===== src/rtl/rst_seq_ctrl.sv =====
// Reset sequencer: synchronised board-reset release followed by staggered per-channel
// release, plus software-requested reset pulses on a masked subset of channels.
module rst_seq_ctrl #(
  parameter int NUM_CH      = 4,
  parameter int SYNC_STAGES = 2,
  parameter int CNT_W       = 8,
  parameter int MIN_PULSE   = 16,
  parameter int RELEASE_GAP = 4
) (
  input  logic              axi_aclk,
  input  logic              axi_resetn,
  input  logic              sw_rst_req,
  input  logic [CNT_W-1:0]  sw_rst_cycles,
  input  logic [NUM_CH-1:0] ch_mask,
  output logic [NUM_CH-1:0] rstn_out,
  output logic              sw_rst_ack,
  output logic              rst_busy,
  output logic              rst_done
);

  typedef enum logic [1:0] {POR_HOLD, ASSERT, RELEASE, IDLE} state_t;

  localparam int                GAP_W    = (RELEASE_GAP > 1) ? $clog2(RELEASE_GAP) : 1;
  localparam logic [CNT_W-1:0]  MIN_L    = CNT_W'(MIN_PULSE);
  localparam logic [NUM_CH-1:0] ONE_BIT  = NUM_CH'(1);

  logic [SYNC_STAGES-1:0] sync_reg;
  logic                   rst_sync_n;

  state_t            state_reg,   state_next;
  logic [CNT_W-1:0]  cnt_reg,     cnt_next;
  logic [CNT_W-1:0]  len_reg,     len_next;
  logic [GAP_W-1:0]  gap_reg,     gap_next;
  logic [NUM_CH-1:0] pending_reg, pending_next;
  logic [NUM_CH-1:0] rstn_reg,    rstn_next;
  logic              ack_reg,     ack_next;
  logic              busy_reg,    busy_next;
  logic              done_reg,    done_next;

  logic              do_release;
  logic [NUM_CH-1:0] rel_bit;
  logic [NUM_CH-1:0] pending_after;

  genvar gi;
  generate
    for (gi = 0; gi < SYNC_STAGES; gi++) begin : g_sync
      if (gi == 0) begin : g_first
        always_ff @(posedge axi_aclk or negedge axi_resetn) begin
          if (!axi_resetn) sync_reg[gi] <= 1'b0;
          else             sync_reg[gi] <= 1'b1;
        end
      end else begin : g_next
        always_ff @(posedge axi_aclk or negedge axi_resetn) begin
          if (!axi_resetn) sync_reg[gi] <= 1'b0;
          else             sync_reg[gi] <= sync_reg[gi-1];
        end
      end
    end
  endgenerate

  assign rst_sync_n = sync_reg[SYNC_STAGES-1];

  always_ff @(posedge axi_aclk or negedge axi_resetn) begin
    if (!axi_resetn) begin
      state_reg   <= POR_HOLD;
      cnt_reg     <= '0;
      len_reg     <= MIN_L;
      gap_reg     <= '0;
      pending_reg <= '1;
      rstn_reg    <= '0;
      ack_reg     <= 1'b0;
      busy_reg    <= 1'b1;
      done_reg    <= 1'b0;
    end else begin
      state_reg   <= state_next;
      cnt_reg     <= cnt_next;
      len_reg     <= len_next;
      gap_reg     <= gap_next;
      pending_reg <= pending_next;
      rstn_reg    <= rstn_next;
      ack_reg     <= ack_next;
      busy_reg    <= busy_next;
      done_reg    <= done_next;
    end
  end

  always_comb begin
    state_next   = state_reg;
    cnt_next     = cnt_reg;
    len_next     = len_reg;
    gap_next     = gap_reg;
    pending_next = pending_reg;
    rstn_next    = rstn_reg;
    ack_next     = 1'b0;
    busy_next    = busy_reg;
    done_next    = 1'b0;
    do_release   = 1'b0;
    // Lowest still-pending channel; non-target channels are skipped for free.
    rel_bit       = pending_reg & (~pending_reg + ONE_BIT);
    pending_after = pending_reg & ~rel_bit;

    case (state_reg)
      POR_HOLD: begin
        if (rst_sync_n) begin
          if (cnt_reg == MIN_L - CNT_W'(1)) do_release = 1'b1;
          else                               cnt_next   = cnt_reg + CNT_W'(1);
        end
      end
      ASSERT: begin
        if (cnt_reg == len_reg - CNT_W'(1)) do_release = 1'b1;
        else                                 cnt_next   = cnt_reg + CNT_W'(1);
      end
      RELEASE: begin
        if (gap_reg == GAP_W'(RELEASE_GAP - 1)) do_release = 1'b1;
        else                                     gap_next   = gap_reg + GAP_W'(1);
      end
      IDLE: begin
        if (sw_rst_req && |ch_mask) begin
          pending_next = ch_mask;
          len_next     = (sw_rst_cycles < MIN_L) ? MIN_L : sw_rst_cycles;
          rstn_next    = rstn_reg & ~ch_mask;
          cnt_next     = '0;
          ack_next     = 1'b1;
          busy_next    = 1'b1;
          state_next   = ASSERT;
        end
      end
      default: state_next = POR_HOLD;
    endcase

    if (do_release) begin
      rstn_next    = rstn_reg | rel_bit;
      pending_next = pending_after;
      cnt_next     = '0;
      gap_next     = '0;
      if (pending_after == '0) begin
        done_next  = 1'b1;
        busy_next  = 1'b0;
        state_next = IDLE;
      end else begin
        state_next = RELEASE;
      end
    end
  end

  assign rstn_out   = rstn_reg;
  assign sw_rst_ack = ack_reg;
  assign rst_busy   = busy_reg;
  assign rst_done   = done_reg;

endmodule


===== config.mk =====
export PLATFORM = ihp-sg13g2
export DESIGN_NAME = rst_seq_ctrl
export DESIGN_NICKNAME = d
export VERILOG_FILES = /design/src/rtl/rst_seq_ctrl.sv
export SDC_FILE = /design/constraint.sdc
export NUM_CORES = 1
export LEC_CHECK = 0
export ABC_AREA = 1
export BUFFER_PORTS_ARGS = -buffer_cell sg13g2_buf_2
export CAP_MARGIN = 20
export CORE_UTILIZATION = 62
export DETAILED_ROUTE_END_ITERATION = 6
export GPL_ROUTABILITY_DRIVEN = 1
export GPL_TIMING_DRIVEN = 0
export PLACE_DENSITY = 0.92
export RECOVER_POWER = 100
export SLEW_MARGIN = 20
export SYNTH_ARGS = -nofsm -noshare
export SYNTH_HDL_FRONTEND = slang
export SYNTH_SLANG_ARGS = --single-unit
export TNS_END_PERCENT = 10

===== constraint.sdc =====
create_clock -name axi_aclk -period 3.25 [get_ports axi_aclk]
set_input_delay 0.65 -clock axi_aclk [delete_from_list [all_inputs] [get_ports axi_aclk]]
set_output_delay 0.65 -clock axi_aclk [all_outputs]
set_load 0.02 [all_outputs]

==> results of run 1 <==
## path summary, 6_finish.rpt
kind / endpoint / cells after the start / slack, ns / start
setup reg to reg: state_reg[0]$_DFFE_PN0P_ / 14 / 1.11 / len_reg[1]$_DFFE_PN0P_
max in group asynchronous: rst_busy$_DFF_PN1_ / 4 / 1.92 / axi_resetn
hold reg to reg: rst_sync_n$_DFF_PN0_ / 0 / 0.19 / sync_reg[0]$_DFF_PN0_
min in group asynchronous: rstn_out[2]$_DFFE_PN0P_ / 2 / 0.78 / axi_resetn
hold / removal: rst_sync_n$_DFF_PN0_ / 0 / 0.19 / sync_reg[0]$_DFF_PN0_
setup / recovery: state_reg[0]$_DFFE_PN0P_ / 14 / 1.11 / len_reg[1]$_DFFE_PN0P_
## worst max-delay path, stage by stage (launching register included)
cell	delay, ns
dfrbpq_1	0.21
nor2_1	0.15
nand3_1	0.17
nor2b_2	0.09
nand3_1	0.13
nand2_1	0.07
nand2_1	0.05
nand2_1	0.05
nand3_1	0.21
nand2_1	0.11
dlygate4sd3_1	0.42
buf_1	0.17
nand2_1	0.10
inv_1	0.05
a21o_1	0.07
## cells in the mapped netlist
master,count
a21o_1,1
nor2b_2,1
a21oi_1,9
buf_1,2
nand2_1,56
nor2b_1,6
o21ai_1,15
xnor2_1,11
or2_1,1
nor2_2,2
dfrbpq_1,33
nor2_1,19
nor3_1,5
inv_2,1
inv_1,32
nand4_1,4
xor2_1,2
buf_8,1
tiehi,1
nand2_2,4
nand3_1,19
nor4_1,1
nand2b_1,2
## power breakdown
part / switching (mW) / internal [mW] / total [mW]
Clock: 0.100 / 0.108 / 0.208
Sequential: 0.0663 / 0.752 / 0.819
Combinational: 0.276 / 0.180 / 0.456
## logic make-up (layout without fill, tap and decap cells)
group	count (synthesis)	count (layout)
XOR/XNOR	13	13
AO/OA/AOI/OAI	25	25
flip-flops	33	33
AND/OR/NAND/NOR	120	120
buffers and inverters	36	81
other	1	1
## metrics by stage
stage               power (mW)  std cells  worst slack, ns  util (%)  hold slack (ns)
floorplan                 1.17        228             1.84         -            0.184
global placement          1.27        249             1.53      70.0            0.184
detailed placement        1.30        257             1.49      71.2            0.184
CTS                       1.51        273             1.51      74.6            0.195
global route              1.59        273            0.844      73.8            0.200
finish                    1.48        273             1.11      73.8            0.195
## cell type report
type,count,area (sq um),area share [%]
clock inverter,7,38.1,1.05
inverter,33,180,4.97
clock buffer,9,131,3.61
multi-input combinational,158,1380,38.1
tie,1,7.26,0.201
timing repair buffer,29,236,6.52
sequential,33,1620,44.7
buffer,3,30.8,0.853
## metal layers
metal	wire [um]	vias up
Metal1	-	829
Metal2	2850	637
Metal3	2140	60
Metal4	384	4
Metal5	33	-
==> results.cfg, run 1 <==
[global_routing]
grt_use_metal3_pct = 10.3
grt_pass1_vias = 1532
grt-ovfl-total = 0
grt_pass1_wl_um = 9280
use_metal2_pct = 21.0
grt_max_degree = 9
antenna_found_initial = 0
grt_use_metal4_pct = 0
grt_util_all_layers_pct = 7.50
grt-busiest-layer = Metal2

[yosys]
syn_inst = 228
syn_nets = 243
synth_compound_area_share_pct = 7.11
ys_warn_count = 1
synthTopCellsByArea = dfrbpq_1 (50%), nand2_1 (13%), inv_1 (5.4%)
synth_xor_area_share_pct = 5.83
ys_seq_area_share_pct = 49.9
synth_comb_area_leader = simple AND/OR/NAND/NOR gates
synth_area_leader_cell = dfrbpq_1
synth_cell_types = 23
synth.area.mux_share_pct = 0
synthSimpleGateAreaFrac_pct = 30.1
syn_area_sq_mm = 0.00324
yosys.area.top_type_share_pct = 49.9
synth_area_per_cell_sq_um = 14.2
ys_ff_latch = 33

[setup_path]
required_ns = 3.35
path_max_fanout = 8
cp-end-kind = flip-flop
criticalPathCategory = reg2reg
crit_arrival_ns = 2.25
setup.worst_path.start_class = flip-flop

[floorplanning]
rows = 18
tap_cells = 0
core_sq_mm = 0.00490
initial_core_util_pct = 66.1
fp.dieW_um = 107
dieArea_sq_mm = 0.0115
die_h_um = 107
boundaryPins = 22

[clock_tree]
htreeDepth = 3
clk_pin_slew_ns = 0.04
hold_buffers = 0
clock-sinks = 33
cts_tree = built
cts_setup_buffers = 0
clk_latency_ns = 0.22
numCtsBuffers = 9
clock_path_buffers = 2
ctsResizeCount = 0
cts-root-buf = buf_4

[final_layout]
layout_common_cells = nand2_1 (59), inv_1 (40), dfrbpq_1 (33)
num_antenna_cells = 0
final_layout_size_suffix_gt1_share_pct = 9.16
layout_commonest_cell = nand2_1
design_area_sq_mm = 0.00362
fin_nets = 283
syn_to_final_growth_pct = 11.7
fillers = 222

[sta]
setup_tns_ns = 0
hold_violations = 0
drv_fanout = 0
relSlewSlack_pct = 90.9
worstMarginPinSlew_ns = 0.228
max_freq_mhz = 466
final_max_slew_viol_count = 0
finalSetupViolCount = 0
period_share_pct = 66.0
fin_crit_ns = 2.14
skew_ns = 0.00644
rsz0062_at_grt = false

[placement]
dp_hpwl_um = 4130
place.gp.congestion = 0.477
portBuffers = 21
post_dp_cell_area_sq_mm = 0.00349

[drt]
post_drt_via_cell_ratio = 5.60
drt-pass1-iter-count = 4
drc_errors = 0
ant_nets = 0
dr.first_iter.drc_count = 88
drt_wl_total_um = 5410
wl_per_cell_um = 19.8
vias = 1530

[pwr]
p_leak_nw = 101
power.density_mw_per_mm2 = 410
ir_worst_vdd_v = 0.00466

[status]
status = finished, final reports clean

[job]
cap_violations = 0

[worst_hold_path]
min_path_type = reg2reg
No activity file was read; power rests on OpenSTA's default activity.
==> run 2: changes to the inputs <==
--- a/config.mk
+++ b/config.mk
@@ -8,11 +8,11 @@
 export ABC_AREA = 1
 export BUFFER_PORTS_ARGS = -buffer_cell sg13g2_buf_2
 export CAP_MARGIN = 20
-export CORE_UTILIZATION = 62
+export CORE_UTILIZATION = 52
 export DETAILED_ROUTE_END_ITERATION = 6
 export GPL_ROUTABILITY_DRIVEN = 1
 export GPL_TIMING_DRIVEN = 0
-export PLACE_DENSITY = 0.92
+export PLACE_DENSITY = 0.83
 export RECOVER_POWER = 100
 export SLEW_MARGIN = 20
 export SYNTH_ARGS = -nofsm -noshare
==> constraint.sdc (replaced) <==
create_clock -name axi_aclk -period 1.76 [get_ports axi_aclk]
set_input_delay 0.352 -clock axi_aclk [delete_from_list [all_inputs] [get_ports axi_aclk]]
set_output_delay 0.352 -clock axi_aclk [all_outputs]
set_load 0.02 [all_outputs]
==> run 2 against run 1 <==
Combinational power is 98% higher. Design area is 2.6% higher. Worst setup slack worse by 0.95 ns. Final cell count is 2.6% higher. Critical endpoint is now pending_reg[1]$_DFFE_PN1P_. Total power is 90% higher. Worst hold slack better by 0.0093 ns. Non-clock buffer count is 7 higher. Clock skew is 0.0016 ns lower. First-iteration DRC count is 58% higher.
==> results.cfg, run 2 (synthesis results as in run 1) <==
[status]
status = finished, final reports clean

[clock_tree]
clk_pin_slew_ns = 0.04
cts-root-buf = buf_4
htreeDepth = 3
clock-sinks = 33
numCtsBuffers = 9
clk_latency_ns = 0.23
cts_tree = built
clock_path_buffers = 2

[floorplanning]
die_h_um = 114
initial_core_util_pct = 54.8
tap_cells = 0
fp.dieW_um = 114
rows = 20
dieArea_sq_mm = 0.0130
core_sq_mm = 0.00591
boundaryPins = 22

[final_layout]
layout_commonest_cell = nand2_1
fin_util_pct = 62.7
final_layout_size_suffix_gt1_share_pct = 12.9
layout_common_cells = nand2_1 (56), inv_1 (40), dfrbpq_1 (31)
syn_to_final_growth_pct = 14.6
seqCellArea_sq_mm = 0.00162
num_antenna_cells = 0
multiInputGateArea_sq_mm = 0.00141
design_area_sq_mm = 0.00371
fin_nets = 290
fillers = 323

[setup_path]
timing.rr.start = len_reg[1]$_DFFE_PN0P_
crit_start = len_reg[1]$_DFFE_PN0P_
cp-end-kind = flip-flop
criticalPathCategory = reg2reg
setup.worst_path.start_class = flip-flop
crit_arrival_ns = 1.72
path_max_fanout = 8
required_ns = 1.87
rrSetupSlack_ns = 0.15

[sta]
fin_crit_ns = 1.61
worstMarginPinSlew_ns = 0.238
drv_fanout = 0
final_max_slew_viol_count = 0
period_share_pct = 91.2
rsz0062_at_grt = false
relSlewSlack_pct = 90.5
skew_ns = 0.00487
hold_violations = 0
finalSetupViolCount = 0
max_freq_mhz = 623

[placement]
place.gp.congestion = 0.482
portBuffers = 21
post_dp_cell_area_sq_mm = 0.00349
dp_hpwl_um = 4210

[global_routing]
antenna_found_initial = 0
grt_pass1_wl_um = 9530
grt-ovfl-total = 0
grt_util_all_layers_pct = 6.89
grt_max_degree = 9
grt_pass1_vias = 1611

[drt]
post_drt_via_cell_ratio = 5.76
wirelength_metal2_um = 2930
drc_errors = 0
vias = 1612
drt-pass1-iter-count = 4
metal3_length_um = 2320
wl_per_cell_um = 20.5
wl_metal4_um = 410
ant_nets = 0
dr.first_iter.drc_count = 139
drt_wl_total_um = 5750

[pwr]
ir_worst_vdd_v = 0.0198
power.density_mw_per_mm2 = 760
total_power_mw = 2.82
p_leak_nw = 153

[worst_hold_path]
min_from = sync_reg[0]$_DFF_PN0_
min_path_type = reg2reg

[job]
cap_violations = 0
run 2: cell count changes in the layout (fill, tap and decap cells not counted), sizes merged:
cell,change
buf,+8
dlygate4sd3,-1
run 2: power by group:
group,switching (mW),internal (mW)
Clock,0.192,0.199
Sequential,0.134,1.39
Combinational,0.533,0.368
Total,0.859,1.96
run 2: final timing paths:
kind / endpoint / cells after the start
hold reg to reg: rst_sync_n$_DFF_PN0_ / 0
setup reg to reg: pending_reg[1]$_DFFE_PN1P_ / 14
hold / removal: rst_sync_n$_DFF_PN0_ / 0
max in group asynchronous: rst_done$_DFF_PN0_ / 4
min in group asynchronous: state_reg[1]$_DFFE_PN0P_ / 3
setup / recovery: pending_reg[1]$_DFFE_PN1P_ / 14
run 2: critical path, cell delays in order (launching register included):
cell	delay, ns
dfrbpq_2	0.21
nor2_2	0.10
nand3_1	0.16
nor2b_2	0.09
nand3_1	0.14
nand2_1	0.06
nand2_1	0.06
nor2_1	0.07
nand3_1	0.14
nand2_2	0.08
buf_8	0.08
buf_2	0.12
nand2_2	0.07
nand2_1	0.05
a21oi_1	0.06
run 2: stage by stage:
stage                     worst slack (ns)  std cells  hold WS (ns)   TNS, ns
after floorplan                      0.455        228         0.184         0
after global placement               0.230        249         0.184         0
after detailed placement          -0.00485        258         0.191  -0.00899
after CTS                           0.0781        275         0.205         0
after global routing                0.0219        280         0.209         0
final                                0.155        280         0.204         0
run 2: layout make-up:
type	instances	area share (%)
buffer	3	1.03
inverter	33	4.84
tie	1	0.196
clock buffer	9	3.52
clock inverter	7	1.03
multi-input combinational	158	37.9
sequential	33	43.7
timing repair buffer	36	7.82
run 2: per-layer routing:
layer / vias up / global-route usage [%] / part of all wire [%]
Metal1: 846 / - / -
Metal2: 688 / 18.0 / 51
Metal3: 74 / 10.3 / 40
Metal4: 4 / 0.187 / 7.1
Metal5: - / 0 / 1.4
run 2: timing repair:
item | in CTS | in global routing
setup endpoints to repair | 5 | 16
gates resized for setup | 0 | 5
hold endpoints to repair | 0 | 0
setup buffers | 1 | 5
hold buffers | 0 | 0
pin swaps | 0 | 3
cloned | 0 | 0
==> run 3: changes to the inputs <==
==> constraint.sdc (replaced) <==
create_clock -name axi_aclk -period 1.43 [get_ports axi_aclk]
set_input_delay 0.2145 -clock axi_aclk [delete_from_list [all_inputs] [get_ports axi_aclk]]
set_output_delay 0.2145 -clock axi_aclk [all_outputs]
set_load 0.02 [all_outputs]
==> run 3 against run 2 <==
The run now ends with setup timing unresolved. Fmax up 8.6%. Sequential cell count did not move. Total power increased by 29%. Largest cell class unchanged. Highest routed layer unchanged. Global-route usage up 0.28 points. Worst setup slack got worse by 0.20 ns. Combinational power increased by 42%. Register-to-register slack got worse by 0.20 ns. Via count increased by 3.2%. Core utilization is 2.8 points higher.
==> results.cfg, run 3 (synthesis results as in run 1) <==
[clock_tree]
clk_latency_ns = 0.23
htreeDepth = 3
hold_buffers = 0
clk_pin_slew_ns = 0.04
clock-sinks = 33
cts_tree = built
clock_path_buffers = 2
numCtsBuffers = 9
cts-root-buf = buf_4

[placement]
post-place-cells = 258
portBuffers = 21
post_dp_cell_area_sq_mm = 0.00349
dp_hpwl_um = 4210
place.gp.congestion = 0.482
place_ws_ns = -0.335

[drt]
vias = 1663
drc_errors = 0
post_drt_via_cell_ratio = 5.73
drt-pass1-iter-count = 4
drt_wl_total_um = 6030
ant_nets = 0
metal3_length_um = 2410
wl_per_cell_um = 20.8
dr.first_iter.drc_count = 119
wirelength_metal2_um = 3170
wl_metal4_um = 419

[pwr]
total_power_mw = 3.65
p_leak_nw = 147
power.density_mw_per_mm2 = 941
ir_worst_vdd_v = 0.0245

[sta]
setup_ws_ns = -0.0485
final_max_slew_viol_count = 0
relSlewSlack_pct = 90.5
fin_crit_ns = 1.48
worstMarginPinSlew_ns = 0.238
period_share_pct = 103
skew_ns = 0.00577
finalSetupViolCount = 15
max_freq_mhz = 676
rsz0062_at_grt = true
hold_violations = 0
drv_fanout = 0

[setup_path]
slowest_delay_ns = 0.20
crit_family = simple AND/OR/NAND/NOR gates
crit_arrival_ns = 1.59
crit_start = len_reg[0]$_DFFE_PN0P_
worstReg2RegEnd = cnt_reg[7]$_DFFE_PN0P_
cp-end-kind = flip-flop
worstRegToRegCells = 16
path_common_cell = nand2_1
required_ns = 1.54
crit_chain = nor2_2 > buf_2 > buf_1 > nand2_1 > nand2_1 > nand2_2 > xnor2_1 > nand2_1 > nor2_1 > nand3_1 > nand2_2 > buf_1 > nor2b_1 > nor2b_2 > nand2_1 > nand2_1
slowest_stage = dfrbpq_2
cp_num_buf_inv = 3
setup.worst_path.start_class = flip-flop
rrSetupSlack_ns = -0.05
criticalPathCategory = reg2reg
timing.rr.start = len_reg[0]$_DFFE_PN0P_
path_max_fanout = 3

[floorplanning]
boundaryPins = 22
tap_cells = 0
die_h_um = 114
initial_core_util_pct = 54.8
dieArea_sq_mm = 0.0130
core_sq_mm = 0.00591
rows = 20
fp.dieW_um = 114

[global_routing]
grt-ovfl-total = 0
antenna_found_initial = 0
grt_pass1_vias = 1651
grt_pass1_wl_um = 9960
grt_util_all_layers_pct = 7.16
grt_max_degree = 9

[final_layout]
multiInputGateArea_sq_mm = 0.00145
final_layout_size_suffix_gt1_share_pct = 19.0
syn_to_final_growth_pct = 19.7
fillers = 307
final_cells = 290
design_area_sq_mm = 0.00388
layout_common_cells = nand2_1 (51), inv_1 (36), buf_1 (29), dfrbpq_1 (29), nand3_1 (19)
num_antenna_cells = 0
seqCellArea_sq_mm = 0.00162
fin_nets = 300
layout_commonest_cell = nand2_1

[status]
status = finished, violations left
violations = setup timing

[worst_hold_path]
whs_path_depth = 3
hold_end = len_reg[1]$_DFFE_PN0P_
min_from = sw_rst_cycles[1]
min_path_type = in2reg

[job]
cap_violations = 0
[run 3: repair_timing]
item,in CTS,in global routing
setup endpoints to repair,22,22
setup buffers,15,1
resized for setup,17,8
pin swaps,10,4
[run 3: layer usage]
layer   part of all wire, %  global-route usage [%]  vias up
Metal2                   53                    19.2      730
Metal4                  7.0                   0.187        2
Metal5                 0.48                       0        -
Metal1                    -                       -      860
Metal3                   40                    10.4       71
[run 3: area by class of cell]
cell class	instances	area share, %
Timing Repair Buffer	46	10.4
Inverter	33	4.82
Sequential cell	33	41.9
Buffer	3	0.983
Multi-Input combinational cell	158	37.3
Clock buffer	9	3.37
Tie cell	1	0.187
Clock inverter	7	0.983
[run 3: worst max-delay path by stage]
stage / to / cells past startpoint
after detailed placement: rstn_out[1]$_DFFE_PN0P_ / 13
after global placement: cnt_reg[1]$_DFFE_PN0P_ / 13
after floorplan: state_reg[0]$_DFFE_PN0P_ / 13
final: cnt_reg[7]$_DFFE_PN0P_ / 16
after CTS: cnt_reg[0]$_DFFE_PN0P_ / 13
after global routing: cnt_reg[7]$_DFFE_PN0P_ / 14
[run 3: worst min-delay path, delay by kind of cell]
| kind | cells | cell delay (ns) |
|---|---|---|
| buf+inv | 1 | 0.06 |
| simple gates | 1 | 0.04 |
| compound gates | 1 | 0.04 |
[run 3: through the flow]
stage | utilization, % | hold WS (ns) | TNS [ns]
finish | 65.5 | 0.155 | -0.392
global route | 65.5 | 0.132 | -3.57
CTS | 64.8 | 0.145 | -0.0403
detailed placement | 59.1 | 0.191 | -4.17
global placement | 58.0 | 0.184 | -1.19
floorplan | - | 0.184 | 0
[run 3: power by group]
group	internal, mW	switching, mW
Clock	0.245	0.239
Sequential	1.72	0.168
Combinational	0.546	0.729
Total	2.51	1.14
